**src/rtl/paralelo_serial_tx_sync.sv**
```systemverilog
// paralelo_serial_tx_sync
//   Link-layer TX serializer. Turns WIDTH-bit parallel words into a 1-bit,
//   MSB-first stream clocked by clk_32f. After reset or after the link drops,
//   it sends at least COM_MIN comma symbols. Once the link is active, it sends
//   offered data words and fills the gaps with IDLE symbols.
//
// Ports:
//   clk_32f        in   serial bit clock; all state changes on its rising edge
//   default_values in   asynchronous active-high reset
//   active         in   link-up indication from RX alignment, sampled at boundaries
//   data_in        in   [WIDTH] parallel word to transmit
//   valid_in       in   data_in holds a valid word
//   ready_out      out  combinational; word accepted when ready_out && valid_in
//   data_out       out  serial bit (MSB of the shift register)
//   sym_start      out  high while the MSB of a symbol is on data_out
//   link_up        out  high while in the ACTIVE state
module paralelo_serial_tx_sync #(
    parameter int unsigned      WIDTH    = 8,
    parameter logic [WIDTH-1:0] COM_SYM  = 8'hBC,
    parameter logic [WIDTH-1:0] IDLE_SYM = 8'h7C,
    parameter int unsigned      COM_MIN  = 4
) (
    input  logic             clk_32f,
    input  logic             default_values,
    input  logic             active,
    input  logic [WIDTH-1:0] data_in,
    input  logic             valid_in,
    output logic             ready_out,
    output logic             data_out,
    output logic             sym_start,
    output logic             link_up
);

    localparam int unsigned CW = $clog2(COM_MIN + 1);
    localparam int unsigned BW = $clog2(WIDTH);
    localparam logic [BW-1:0] BIT_LAST = BW'(WIDTH - 1);
    localparam logic [CW-1:0] COM_DONE = CW'(COM_MIN);

    typedef enum logic {
        SYNC,
        ACTIVE
    } state_t;

    state_t           state, state_nxt;
    logic [CW-1:0]    com_cnt, com_cnt_nxt;
    logic [BW-1:0]    bit_cnt;
    logic [WIDTH-1:0] shreg, sym_nxt;
    logic             sym_start_q;
    logic             boundary;
    logic             com_done;

    assign boundary = (bit_cnt == BIT_LAST);
    assign com_done = (com_cnt == COM_DONE);

    // State register
    always_ff @(posedge clk_32f or posedge default_values) begin
        if (default_values) begin
            state   <= SYNC;
            com_cnt <= '0;
        end else begin
            state   <= state_nxt;
            com_cnt <= com_cnt_nxt;
        end
    end

    // Next-state and symbol selection; only boundary cycles change anything
    always_comb begin
        state_nxt   = state;
        com_cnt_nxt = com_cnt;
        sym_nxt     = valid_in ? data_in : IDLE_SYM;
        if (boundary) begin
            case (state)
                SYNC: begin
                    if (com_done && active) begin
                        state_nxt = ACTIVE;
                    end else begin
                        sym_nxt = COM_SYM;
                        if (!com_done) begin
                            com_cnt_nxt = com_cnt + CW'(1);
                        end
                    end
                end
                ACTIVE: begin
                    if (!active) begin
                        // Counter clears on the drop, but the COM loaded at this
                        // same boundary already counts toward the burst.
                        state_nxt   = SYNC;
                        com_cnt_nxt = CW'(1);
                        sym_nxt     = COM_SYM;
                    end
                end
                default: begin
                    state_nxt = SYNC;
                end
            endcase
        end
    end

    // Serial datapath: load at the boundary, otherwise shift left
    always_ff @(posedge clk_32f or posedge default_values) begin
        if (default_values) begin
            bit_cnt     <= BIT_LAST;
            shreg       <= '0;
            sym_start_q <= 1'b0;
        end else begin
            sym_start_q <= boundary;
            if (boundary) begin
                bit_cnt <= '0;
                shreg   <= sym_nxt;
            end else begin
                bit_cnt <= bit_cnt + BW'(1);
                shreg   <= {shreg[WIDTH-2:0], 1'b0};
            end
        end
    end

    // Outputs
    always_comb begin
        ready_out = active && boundary && ((state == ACTIVE) || com_done);
        data_out  = shreg[WIDTH-1];
        sym_start = sym_start_q;
        link_up   = (state == ACTIVE);
    end

endmodule

```
**config.mk**
```make
export PLATFORM = asap7
export DESIGN_NAME = paralelo_serial_tx_sync
export DESIGN_NICKNAME = d
export VERILOG_FILES = /design/src/rtl/paralelo_serial_tx_sync.sv
export SDC_FILE = /design/constraint.sdc
export NUM_CORES = 1
export LEC_CHECK = 0
export BUFFER_PORTS_ARGS = -buffer_cell BUFx2_ASAP7_75t_R
export CAP_MARGIN = 30
export CORE_UTILIZATION = 40
export CORNER = BC
export CTS_BUF_LIST = BUFx16f_ASAP7_75t_R
export DETAILED_ROUTE_END_ITERATION = 10
export PLACE_DENSITY_LB_ADDON = 0.15
export SYNTH_ARGS = -nofsm -noshare
export SYNTH_HDL_FRONTEND = slang
export SYNTH_SLANG_ARGS = --single-unit
```
**constraint.sdc**
```tcl
# times in ps, capacitances in fF
create_clock -name clk_32f -period 166 [get_ports clk_32f]
set_input_delay 8.3 -clock clk_32f [delete_from_list [all_inputs] [get_ports clk_32f]]
set_output_delay 8.3 -clock clk_32f [all_outputs]
set_load 1 [all_outputs]
```
==> results of run 1 <==
sequential cells by signal, indices dropped and copies added, names as in the netlist:
register / count
com_cnt: 3
shreg: 8
sym_start: 1
bit_cnt: 3
link_up: 1
layout by cell type, fill, tap and decap left out:
| cell | n |
|---|---|
| NOR2x1_ASAP7_75t_R | 1 |
| BUFx2_ASAP7_75t_R | 17 |
| AND2x2_ASAP7_75t_R | 5 |
| OR3x1_ASAP7_75t_R | 1 |
| OA21x2_ASAP7_75t_R | 2 |
| BUFx16f_ASAP7_75t_R | 3 |
| AO221x1_ASAP7_75t_R | 2 |
| OR3x2_ASAP7_75t_R | 1 |
| AOI21x1_ASAP7_75t_R | 1 |
| AO22x1_ASAP7_75t_R | 2 |
| AO21x1_ASAP7_75t_R | 1 |
| AOI22x1_ASAP7_75t_R | 5 |
| AND3x1_ASAP7_75t_R | 1 |
| INVx4_ASAP7_75t_R | 1 |
| AND5x1_ASAP7_75t_R | 1 |
| AND4x1_ASAP7_75t_R | 6 |
| INVx1_ASAP7_75t_R | 14 |
| AO31x2_ASAP7_75t_R | 1 |
| OR4x1_ASAP7_75t_R | 1 |
| AO32x1_ASAP7_75t_R | 1 |
| BUFx3_ASAP7_75t_R | 7 |
| XOR2x2_ASAP7_75t_R | 1 |
| INVx2_ASAP7_75t_R | 2 |
| DFFASRHQNx1_ASAP7_75t_R | 16 |
| TIEHIx1_ASAP7_75t_R | 16 |
| OA211x2_ASAP7_75t_R | 3 |
critical path, cell delays in order, from the launching register on:
cell                     delay (ps)
DFFASRHQNx1_ASAP7_75t_R          45
INVx1_ASAP7_75t_R                16
AO31x2_ASAP7_75t_R               30
AND2x2_ASAP7_75t_R               18
BUFx2_ASAP7_75t_R                13
report_power, final:
part	total (mW)	switching [mW]	leakage (nW)	internal [mW]
Clock	0.229	0.0627	1.01	0.167
Combinational	0.0393	0.0221	4.92	0.0172
Sequential	0.119	0.00473	1.86	0.114
Total	0.388	0.0895	7.79	0.298
timing repair:
action                     CTS  global route
setup buffers                2             0
setup endpoints to repair    1             0
resized for setup            1             0
hold buffers                 2             0
hold endpoints to repair     4             0
how the worst min path moves through the flow:
stage	end	cells after the start
after floorplan	shreg[0]	1
after global placement	bit_cnt[1]	2
after detailed placement	bit_cnt[1]	2
after CTS	bit_cnt[1]	3
after global routing	bit_cnt[2]	3
final	bit_cnt[1]	3
final cells by class:
class / instances / area [sq um] / area share
sequential: 16 / 6.07 / 0.387
multi-input combinational: 36 / 4.18 / 0.267
timing repair buffer: 24 / 1.85 / 0.118
tap: 38 / 1.11 / 0.0706
clock buffer: 3 / 0.962 / 0.0613
inverter: 16 / 0.758 / 0.0483
tie: 16 / 0.700 / 0.0446
clock inverter: 1 / 0.0583 / 0.00372
cells by family after synthesis:
group,Yosys count
buffers and inverters,19
AOI/OAI and AO/OA,18
and+or+nand+nor,17
DFF,16
xor gates and xnor gates,1
other,1
per-layer routing:
layer	share of wire	vias up
M2	0.41	428
M6	0	0
M3	0.45	33
M1	-	314
M4	0.082	14
M5	0.051	0
M7	0	-
==> qor.csv, run 1 <==
stage;metric;value;unit
layout;layout.core_utilization;0.578;
layout;antenna-diode-count;0;
timing;setup_viol;0;
routing;avgViaCountPerCell;5.26;
clock_network;cts_tree;done;
grt;groute.usage.overall;0.0514;
die;initial_utilization;0.420;
clock_network;ctsRootBufferMaster;BUFx16f_ASAP7_75t_R;
routing;drt-wirelength-per-cell;1.31;microns
routing;m2Wirelength;80;microns
clock_network;number_of_clock_sinks;16;
setup_path;critical_path.endpoint;ready_out;
logic_synthesis;async_reset_ff_frac;1.00;
setup_path;ff2ff_path_depth;5;
clock_network;cts_buffer_depth;2;
setup_path;critical_path.startpoint_type;register;
grt;first_global_vias;798;
clock_network;clk_transition_reported_paths;7;ps
grt;grt-busiest-layer;M2;
clock_network;clk-insertion-delay-late;28;ps
logic_synthesis;top_cell_type_by_total_area_after_synthesis;DFFASRHQNx1_ASAP7_75t_R;
logic_synthesis;ys_ff_latch;16;
power;finalPower;388;uW
logic_synthesis;synth.yosys.warnings;1;
layout;nNetsFinal;125;
placement;hpwlAfterDp;146;microns
routing;vias;789;
power;p_leak;7.79;nW
placement;post-place-cells;142;
setup_path;regToRegStartpoint;bit_cnt[1];
layout;layout.cells.non_filler;150;
setup_path;critPathKind;reg2out;
layout;drive_above_1_share;0.384;
setup_path;crit-reg2reg-capture;shreg[1];
die;core-area;27.1;sq um
timing;setup_repair_after_global_routing_missed_its_margin;false;
setup_path;cp_data_arrival_time;151;ps
die;die_w;7.34;microns
timing;timing.final.ws_setup;7.10;ps
die;row_count;19;
logic_synthesis;synth_commonest_cells;16 x DFFASRHQNx1_ASAP7_75t_R, 14 x INVx1_ASAP7_75t_R, 6 x AND4x1_ASAP7_75t_R;
logic_synthesis;synth.top_cell.area_share;0.532;
logic_synthesis;sequential_share_of_the_synthesized_area;0.532;
routing;ant_nets;0;
clock_network;count_of_h_tree_levels_built_during_cts;1;
timing;worst_slew_pin_slew;40.3;ps
outcome;outcome;completed;
logic_synthesis;syn-instance-count;72;
routing;detailed_routing_iterations_pass_1;2;
timing;maxSlewViolCount;0;
routing;detailroute.wirelength.m4;16;microns
grt;global_routing_usage_on_m2;0.110;
logic_synthesis;syn_area;11.4;sq um
timing;final_skew;1.21;ps
flow_run;maxCapViolCount;0;
clock_network;cts_buffers;3;
logic_synthesis;netlist-cell-type-count;25;
logic_synthesis;postSynth.topFlopCell;DFFASRHQNx1_ASAP7_75t_R;
logic_synthesis;yosys.area_share.xor_xnor;0.0141;
setup_path;critPathCaptureType;output port;
placement;final_gp_congestion;0.478;
logic_synthesis;synth_most_common_cell;DFFASRHQNx1_ASAP7_75t_R;
logic_synthesis;synth_area_leaders;DFFASRHQNx1_ASAP7_75t_R 53%, AOI22x1_ASAP7_75t_R 6.4%, AND4x1_ASAP7_75t_R 5.4%;
layout;synthToLayoutAreaGrowth;37.6;%
grt;groute.layer.m4.usage;0.0290;
placement;portBuffers;15;
logic_synthesis;synth_compound_gate_area_share;0.210;
power;max-vdd-ir-drop;12.1;mV
timing;period_needed;159;ps
setup_path;worst_setup_slack_for_register_to_register_paths;12;ps
routing;wl_m3;89;microns
grt;global_route_wire_length_before_repair;330;microns
layout;n_fill_cell;163;
setup_path;worstPathRequired;158;ps
timing;max_clock_freq;6.29;GHz
logic_synthesis;yosys.area_share.adder;0;
timing;final.period_utilization;0.957;
timing;hold_viol;0;
die;die_area;53.8;sq um
die;io-pin-count;16;
placement;placed_area;14.3;sq um
logic_synthesis;synth_simple_gate_area_frac;0.143;
timing;tns;0;ps
layout;postLayoutCellArea;15.7;sq um
routing;drt_first_iter_violations;48;
grt;grt_overflow_total;0;
power;power_density;24700;mW/mm^2
logic_synthesis;synth_comb_area_leader;compound AO/OA/AOI/OAI gates;
timing;slew_headroom;0.874;
grt;grt_max_degree;14;
routing;wirelength;196;microns
logic_synthesis;postSynthAreaPerCell;0.158;sq um
setup_path;worstPathMaxFanout;10;
grt;gr-usage-m3;0.0894;
min_path;worst_hold_path_type;in2async;
routing;detail_route.drc_violations;0;
setup_path;critical_path_start;com_cnt[2];
timing;final.hold.worst_slack;1.53;ps
placement;pre_cts_ws;22.5;ps
die;die_h;7.34;microns
(Power assumes the default switching activity.)
==> inputs of run 2 (changes only) <==
- clock period: 166 -> 170 ps (I/O delays scaled with it)
==> qor.csv, run 2 (synthesized netlist as in run 1, its figures left out) <==
stage;metric;value;unit;change
die;row_count;19;;unchanged
die;io-pin-count;16;;unchanged
clock_network;clk_transition_reported_paths;7;ps;about the same
layout;mostFrequentLayoutCells;17 x BUFx2_ASAP7_75t_R, 16 x DFFASRHQNx1_ASAP7_75t_R, 16 x TIEHIx1_ASAP7_75t_R;;
power;max-vdd-ir-drop;16.5;mV;+37%
power;p_seq_frac;0.313;;+0.006
layout;top_regs;shreg (8), bit_cnt (3), com_cnt (3);;
timing;period_needed;165;ps;
routing;wl_m3;92;microns;+3.4%
power;share_clk_of_total_power;0.584;;-0.007
layout;multi_input_comb_area;4.18;sq um;unchanged
power;combinationalPowerShare;0.103;;about the same
placement;pre_cts_ws;21.0;ps;-1.47 ps
min_path;worst_hold_path_type;in2async;;
routing;detailroute.wirelength.m4;22;microns;+38%
placement;hpwlAfterDp;140;microns;-4.0%
routing;ant_nets;0;;unchanged
timing;timing.final.ws_setup;5.13;ps;-1.97 ps
setup_path;worstPathMaxFanout;5;;-5
outcome;outcome;completed;;
die;die_area;53.8;sq um;unchanged
layout;registers.top_by_ff_count;shreg;;
timing;max_clock_freq;6.07;GHz;
clock_network;cts_tree;done;;
grt;global_route_wire_length_before_repair;312;microns;-5.5%
routing;m2Wirelength;75;microns;-6.3%
routing;wirelength;198;microns;+1.0%
grt;global_routing_usage_on_m2;0.100;;-0.00991
routing;drt_first_iter_violations;8;;-83%
setup_path;worstPathRequired;162;ps;+4 ps
timing;hold_viol;0;;unchanged
grt;grt-busiest-layer;M2;;
clock_network;clk-insertion-delay-late;28;ps;about the same
clock_network;ctsRootBufferMaster;BUFx16f_ASAP7_75t_R;;
power;p_leak;8.11;nW;+4.1%
clock_network;cts_buffers;3;;unchanged
setup_path;critPathCaptureType;output port;;
grt;groute.usage.overall;0.0487;;-0.00270
layout;nNetsFinal;129;;+3.2%
routing;detail_route.drc_violations;0;;unchanged
layout;flip_flop_count_of_the_largest_register_all_copies_and_words_added;8;;unchanged
grt;grt_overflow_total;0;;unchanged
layout;n_fill_cell;146;;-10%
routing;vias;847;;+7.4%
routing;drt-wirelength-per-cell;1.29;microns;-0.96%
layout;synthToLayoutAreaGrowth;39.9;%;
setup_path;critical_path.startpoint_type;register;;
power;switching_power;82.4;uW;-7.9%
die;die_w;7.34;microns;unchanged
layout;antenna-diode-count;0;;unchanged
die;die_h;7.34;microns;unchanged
grt;gr-usage-m3;0.0912;;+0.00184
layout;layout_commonest_cell;BUFx2_ASAP7_75t_R;;
timing;maxSlewViolCount;0;;unchanged
setup_path;critPathKind;reg2out;;
flow_run;maxCapViolCount;0;;unchanged
grt;grt_max_degree;15;;+1
routing;detailed_routing_iterations_pass_1;2;;unchanged
timing;slew_headroom;0.875;;about the same
power;power_density;23300;mW/mm^2;-5.7%
clock_network;count_of_h_tree_levels_built_during_cts;1;;unchanged
placement;portBuffers;15;;unchanged
timing;worst_slew_pin_slew;40.0;ps;-0.261 ps
timing;final.period_utilization;0.970;;
timing;final_skew;1.24;ps;+0.0289 ps
setup_path;cp_data_arrival_time;156;ps;+6 ps
placement;final_gp_congestion;0.474;;-0.71%
grt;first_global_vias;761;;-4.6%
grt;groute.layer.m4.usage;0.0274;;-0.00161
timing;setup_viol;0;;unchanged
power;cellInternalPower;289;uW;-3.0%
clock_network;cts_buffer_depth;2;;unchanged
layout;layout.core_utilization;0.588;;+0.00967
layout;drive_above_1_share;0.400;;+0.0161
die;core-area;27.1;sq um;unchanged
power;power.share.switching;0.222;;-0.00915
routing;avgViaCountPerCell;5.54;;+5.2%
clock_network;number_of_clock_sinks;16;;unchanged
power;finalPower;372;uW;-4.1%
layout;seqCellArea;6.07;sq um;unchanged
die;initial_utilization;0.420;;unchanged
-- run 2: cell count changes in the layout (fill, tap and decap cells not counted), sizes merged --
cell	delta
BUF	+3
-- run 2: critical path: stages (launching register included) --
cell and delay [ps]:
DFFASRHQNx1_ASAP7_75t_R 42, OR3x2_ASAP7_75t_R 34, INVx4_ASAP7_75t_R 9, AND2x2_ASAP7_75t_R 16, AND2x2_ASAP7_75t_R 14, BUFx2_ASAP7_75t_R 13
-- run 2: path summary, 6_finish.rpt --
kind	from	endpoint	slack, ps	cells after the start
worst min-delay path	default_values	bit_cnt[1]	2	3
worst max register to register	bit_cnt[0]	com_cnt[1]	22	4
max in group asynchronous	default_values	shreg[1]	132	4
worst max-delay path	bit_cnt[0]	ready_out	5	5
min in group clk_32f	valid_in	shreg[0]	2	2
worst min register to register	shreg[4]	shreg[5]	36	1
-- run 2: area by class of cell --
class	count	share of cell area
clock buffers	3	0.0603
inverters	16	0.0475
multi-input cells	36	0.262
flip-flops and latches	16	0.380
well taps	38	0.0695
tie cells	16	0.0439
repair buffers	27	0.133
repair inverters	1	0.00366
-- run 2: per-stage QoR --
stage / instance area, sq um / setup TNS (ps) / hold WS [ps] / cells
2_1_floorplan: 12.1 / 0 / 11.5 / 87
3_3_place_gp: 14.2 / 0 / 22.1 / 141
3_5_place_dp: 14.2 / 0 / 21.5 / 141
4_1_cts: 15.5 / 0 / 2.11 / 148
5_1_grt: 16.0 / -0.315 / 1.60 / 153
6_report: 16.0 / 0 / 1.88 / 153
-- run 2: per-layer routing --
metal	vias up	share of wire
M4	14	0.11
M5	0	0.040
M3	51	0.46
M2	461	0.38
M6	0	0
M1	321	-
M7	-	0
-- run 2: power by group through the flow --
stage,clock (mW),combinational (mW),sequential [mW]
6_report,0.217,0.0382,0.116
2_1_floorplan,0,0.0254,0.118
3_5_place_dp,0,0.0372,0.118
4_1_cts,0.218,0.0382,0.116
5_1_grt,0.223,0.0404,0.117
3_3_place_gp,0,0.0372,0.118
-- run 2: timing repair --
item / in CTS / in global routing
pin swaps: 0 / 1
hold buffers: 2 / 0
gates cloned: 0 / 1
endpoints found under the setup margin: 1 / 1
gates resized for setup: 1 / 0
endpoints found under the hold margin: 4 / 0
setup buffers: 2 / 4
==> inputs of run 3 (changes only) <==
--- a/config.mk
+++ b/config.mk
@@ -12,2 +12,3 @@
 export CTS_BUF_LIST = BUFx16f_ASAP7_75t_R
+export CTS_CLUSTER_SIZE = 25
 export DETAILED_ROUTE_END_ITERATION = 10
==> constraint.sdc (replaced) <==
# times in ps, capacitances in fF
create_clock -name clk_32f -period 170 [get_ports clk_32f]
set_input_delay 25.5 -clock clk_32f [delete_from_list [all_inputs] [get_ports clk_32f]]
set_output_delay 25.5 -clock clk_32f [all_outputs]
set_load 1 [all_outputs]
==> qor.csv, run 3 (synthesized netlist as in run 1, its figures left out) <==
stage;metric;value;unit;change
layout;n_fill_cell;141;;-3.4%
layout;top_regs;shreg (8), bit_cnt (3), com_cnt (3);;
flow_run;maxCapViolCount;0;;unchanged
setup_path;critical_path.startpoint_type;register;;
power;p_seq_frac;0.306;;-0.007
power;cellInternalPower;291;uW;+0.66%
layout;flip_flop_count_of_the_largest_register_all_copies_and_words_added;8;;unchanged
die;die_h;7.34;microns;unchanged
clock_network;cts_tree;done;;
power;combinationalPowerShare;0.102;;about the same
power;share_clk_of_total_power;0.591;;+0.007
die;io-pin-count;16;;unchanged
routing;wirelength;207;microns;+4.5%
timing;period_needed;172;ps;+6.83 ps
timing;final_skew;1.19;ps;-0.0497 ps
timing;slew_headroom;0.670;;-0.205
layout;seqCellArea;6.07;sq um;unchanged
timing;max_clock_freq;5.82;GHz;-4.0%
layout;mostFrequentLayoutCells;16 x DFFASRHQNx1_ASAP7_75t_R, 16 x TIEHIx1_ASAP7_75t_R, 14 x INVx1_ASAP7_75t_R, 14 x BUFx2_ASAP7_75t_R, 8 x BUFx3_ASAP7_75t_R;;
layout;synthToLayoutAreaGrowth;38.7;%;
timing;final.period_utilization;1.01;;+0.0402
grt;grt_max_degree;17;;+2
layout;layout.core_utilization;0.583;;-0.00483
grt;global_route_wire_length_before_repair;344;microns;+10%
clock_network;clk-insertion-delay-late;27;ps;about the same
timing;timing.final.ws_setup;-1.70;ps;-6.83 ps
outcome;outcome;finished, violations left;;
timing;tns;-1.70;ps;-1.70 ps
setup_path;worstPathRequired;145;ps;-17 ps
power;power.share.switching;0.233;;+0.0107
layout;nNetsFinal;124;;-3.9%
routing;avgViaCountPerCell;5.52;;-0.35%
clock_network;number_of_clock_sinks;16;;unchanged
routing;detailroute.wirelength.m4;17;microns;-23%
timing;setup_viol;1;;+1
timing;setup_repair_after_global_routing_missed_its_margin;true;;
clock_network;cts_buffers;3;;unchanged
grt;groute.usage.overall;0.0525;;+0.00386
layout;registers.top_by_ff_count;shreg;;
clock_network;ctsRootBufferMaster;BUFx16f_ASAP7_75t_R;;
power;switching_power;88.2;uW;+7.0%
die;core-area;27.1;sq um;unchanged
clock_network;cts_buffer_depth;2;;unchanged
layout;multi_input_comb_area;4.30;sq um;+2.8%
routing;vias;822;;-3.0%
grt;first_global_vias;777;;+2.1%
placement;hpwlAfterDp;146;microns;+4.3%
clock_network;clk_transition_reported_paths;7;ps;about the same
outcome;failing_checks;setup timing;;
placement;portBuffers;15;;unchanged
layout;drive_above_1_share;0.378;;-0.0216
layout;antenna-diode-count;0;;unchanged
die;die_area;53.8;sq um;unchanged
setup_path;worstPathMaxFanout;2;;-3
routing;m2Wirelength;85;microns;+13%
timing;hold_viol;0;;unchanged
min_path;worst_hold_path_type;in2reg;;
placement;pre_cts_ws;0.405;ps;-20.6 ps
clock_network;count_of_h_tree_levels_built_during_cts;1;;unchanged
routing;detailed_routing_iterations_pass_1;2;;unchanged
power;finalPower;379;uW;+2.1%
grt;grt_overflow_total;0;;unchanged
setup_path;critPathKind;reg2out;;
power;p_leak;8.11;nW;about the same
placement;final_gp_congestion;0.474;;unchanged
setup_path;cp_data_arrival_time;146;ps;-10 ps
routing;drt_first_iter_violations;11;;+3
die;initial_utilization;0.420;;unchanged
timing;maxSlewViolCount;0;;unchanged
routing;drt-wirelength-per-cell;1.39;microns;+7.4%
setup_path;critPathCaptureType;output port;;
routing;ant_nets;0;;unchanged
routing;wl_m3;98;microns;+6.5%
routing;detail_route.drc_violations;0;;unchanged
timing;worst_slew_pin_slew;106;ps;+65.6 ps
die;die_w;7.34;microns;unchanged
power;power_density;24000;mW/mm^2;+2.9%
die;row_count;19;;unchanged
power;max-vdd-ir-drop;12.3;mV;-26%
run 3: changes by cell type in the layout (fill, tap and decap cells not counted):
cell | previous run | this run
AND2x4_ASAP7_75t_R | 0 | 2
BUFx3_ASAP7_75t_R | 10 | 8
AND2x2_ASAP7_75t_R | 5 | 3
BUFx2_ASAP7_75t_R | 17 | 14
BUFx6f_ASAP7_75t_R | 0 | 1
run 3: final cells by class:
cell class	count	share of cell area
tap	38	0.0700
timing repair buffer	23	0.118
clock buffer	3	0.0608
tie	16	0.0442
sequential	16	0.383
clock inverter	1	0.00369
multi-input combinational	36	0.272
inverter	16	0.0479
run 3: power by group through the flow:
| stage | clock [mW] | combinational (mW) | sequential (mW) |
|---|---|---|---|
| finish | 0.224 | 0.0388 | 0.116 |
| global route | 0.230 | 0.0412 | 0.116 |
| CTS | 0.226 | 0.0388 | 0.116 |
| detailed placement | 0 | 0.0369 | 0.118 |
| global placement | 0 | 0.0367 | 0.118 |
| floorplan | 0 | 0.0254 | 0.118 |
run 3: path summary, 6_finish.rpt:
path	slack (ps)	depth (start not counted)	from	to
max in group asynchronous	104	2	default_values	bit_cnt[1]
setup reg to reg	2	6	bit_cnt[0]	shreg[1]
min in group asynchronous	22	2	default_values	shreg[6]
setup / recovery	-2	5	bit_cnt[0]	ready_out
hold reg to reg	36	1	shreg[6]	shreg[7]
hold / removal	13	2	data_in[0]	shreg[0]
run 3: critical path: stages, from the launching register on:
cell,delay [ps]
DFFASRHQNx1_ASAP7_75t_R,43
OR3x2_ASAP7_75t_R,31
INVx4_ASAP7_75t_R,7
AND2x4_ASAP7_75t_R,14
AND2x4_ASAP7_75t_R,13
BUFx6f_ASAP7_75t_R,11
run 3: routing by layer:
metal,track usage,vias up,share of wire
M7,0,-,0
M6,0,0,0
M5,0.0132,0,0.029
M4,0.0225,9,0.082
M3,0.102,40,0.47
M2,0.121,461,0.41
M1,-,312,-
run 3: per-stage QoR:
| stage | std cells | instance area (sq um) | hold WS, ps |
|---|---|---|---|
| 2_1_floorplan | 87 | 12.1 | 28.5 |
| 3_3_place_gp | 139 | 14.1 | 35.2 |
| 3_5_place_dp | 139 | 14.1 | 35.6 |
| 4_1_cts | 148 | 15.7 | 12.6 |
| 5_1_grt | 149 | 15.8 | 12.6 |
| 6_report | 149 | 15.8 | 12.8 |
run 3: timing repair:
item                                    in CTS  in global routing
pin swaps                                    2                  1
hold buffers                                 0                  0
endpoints found under the setup margin       1                  1
setup buffers                                5                  1
resized for setup                            5                  0
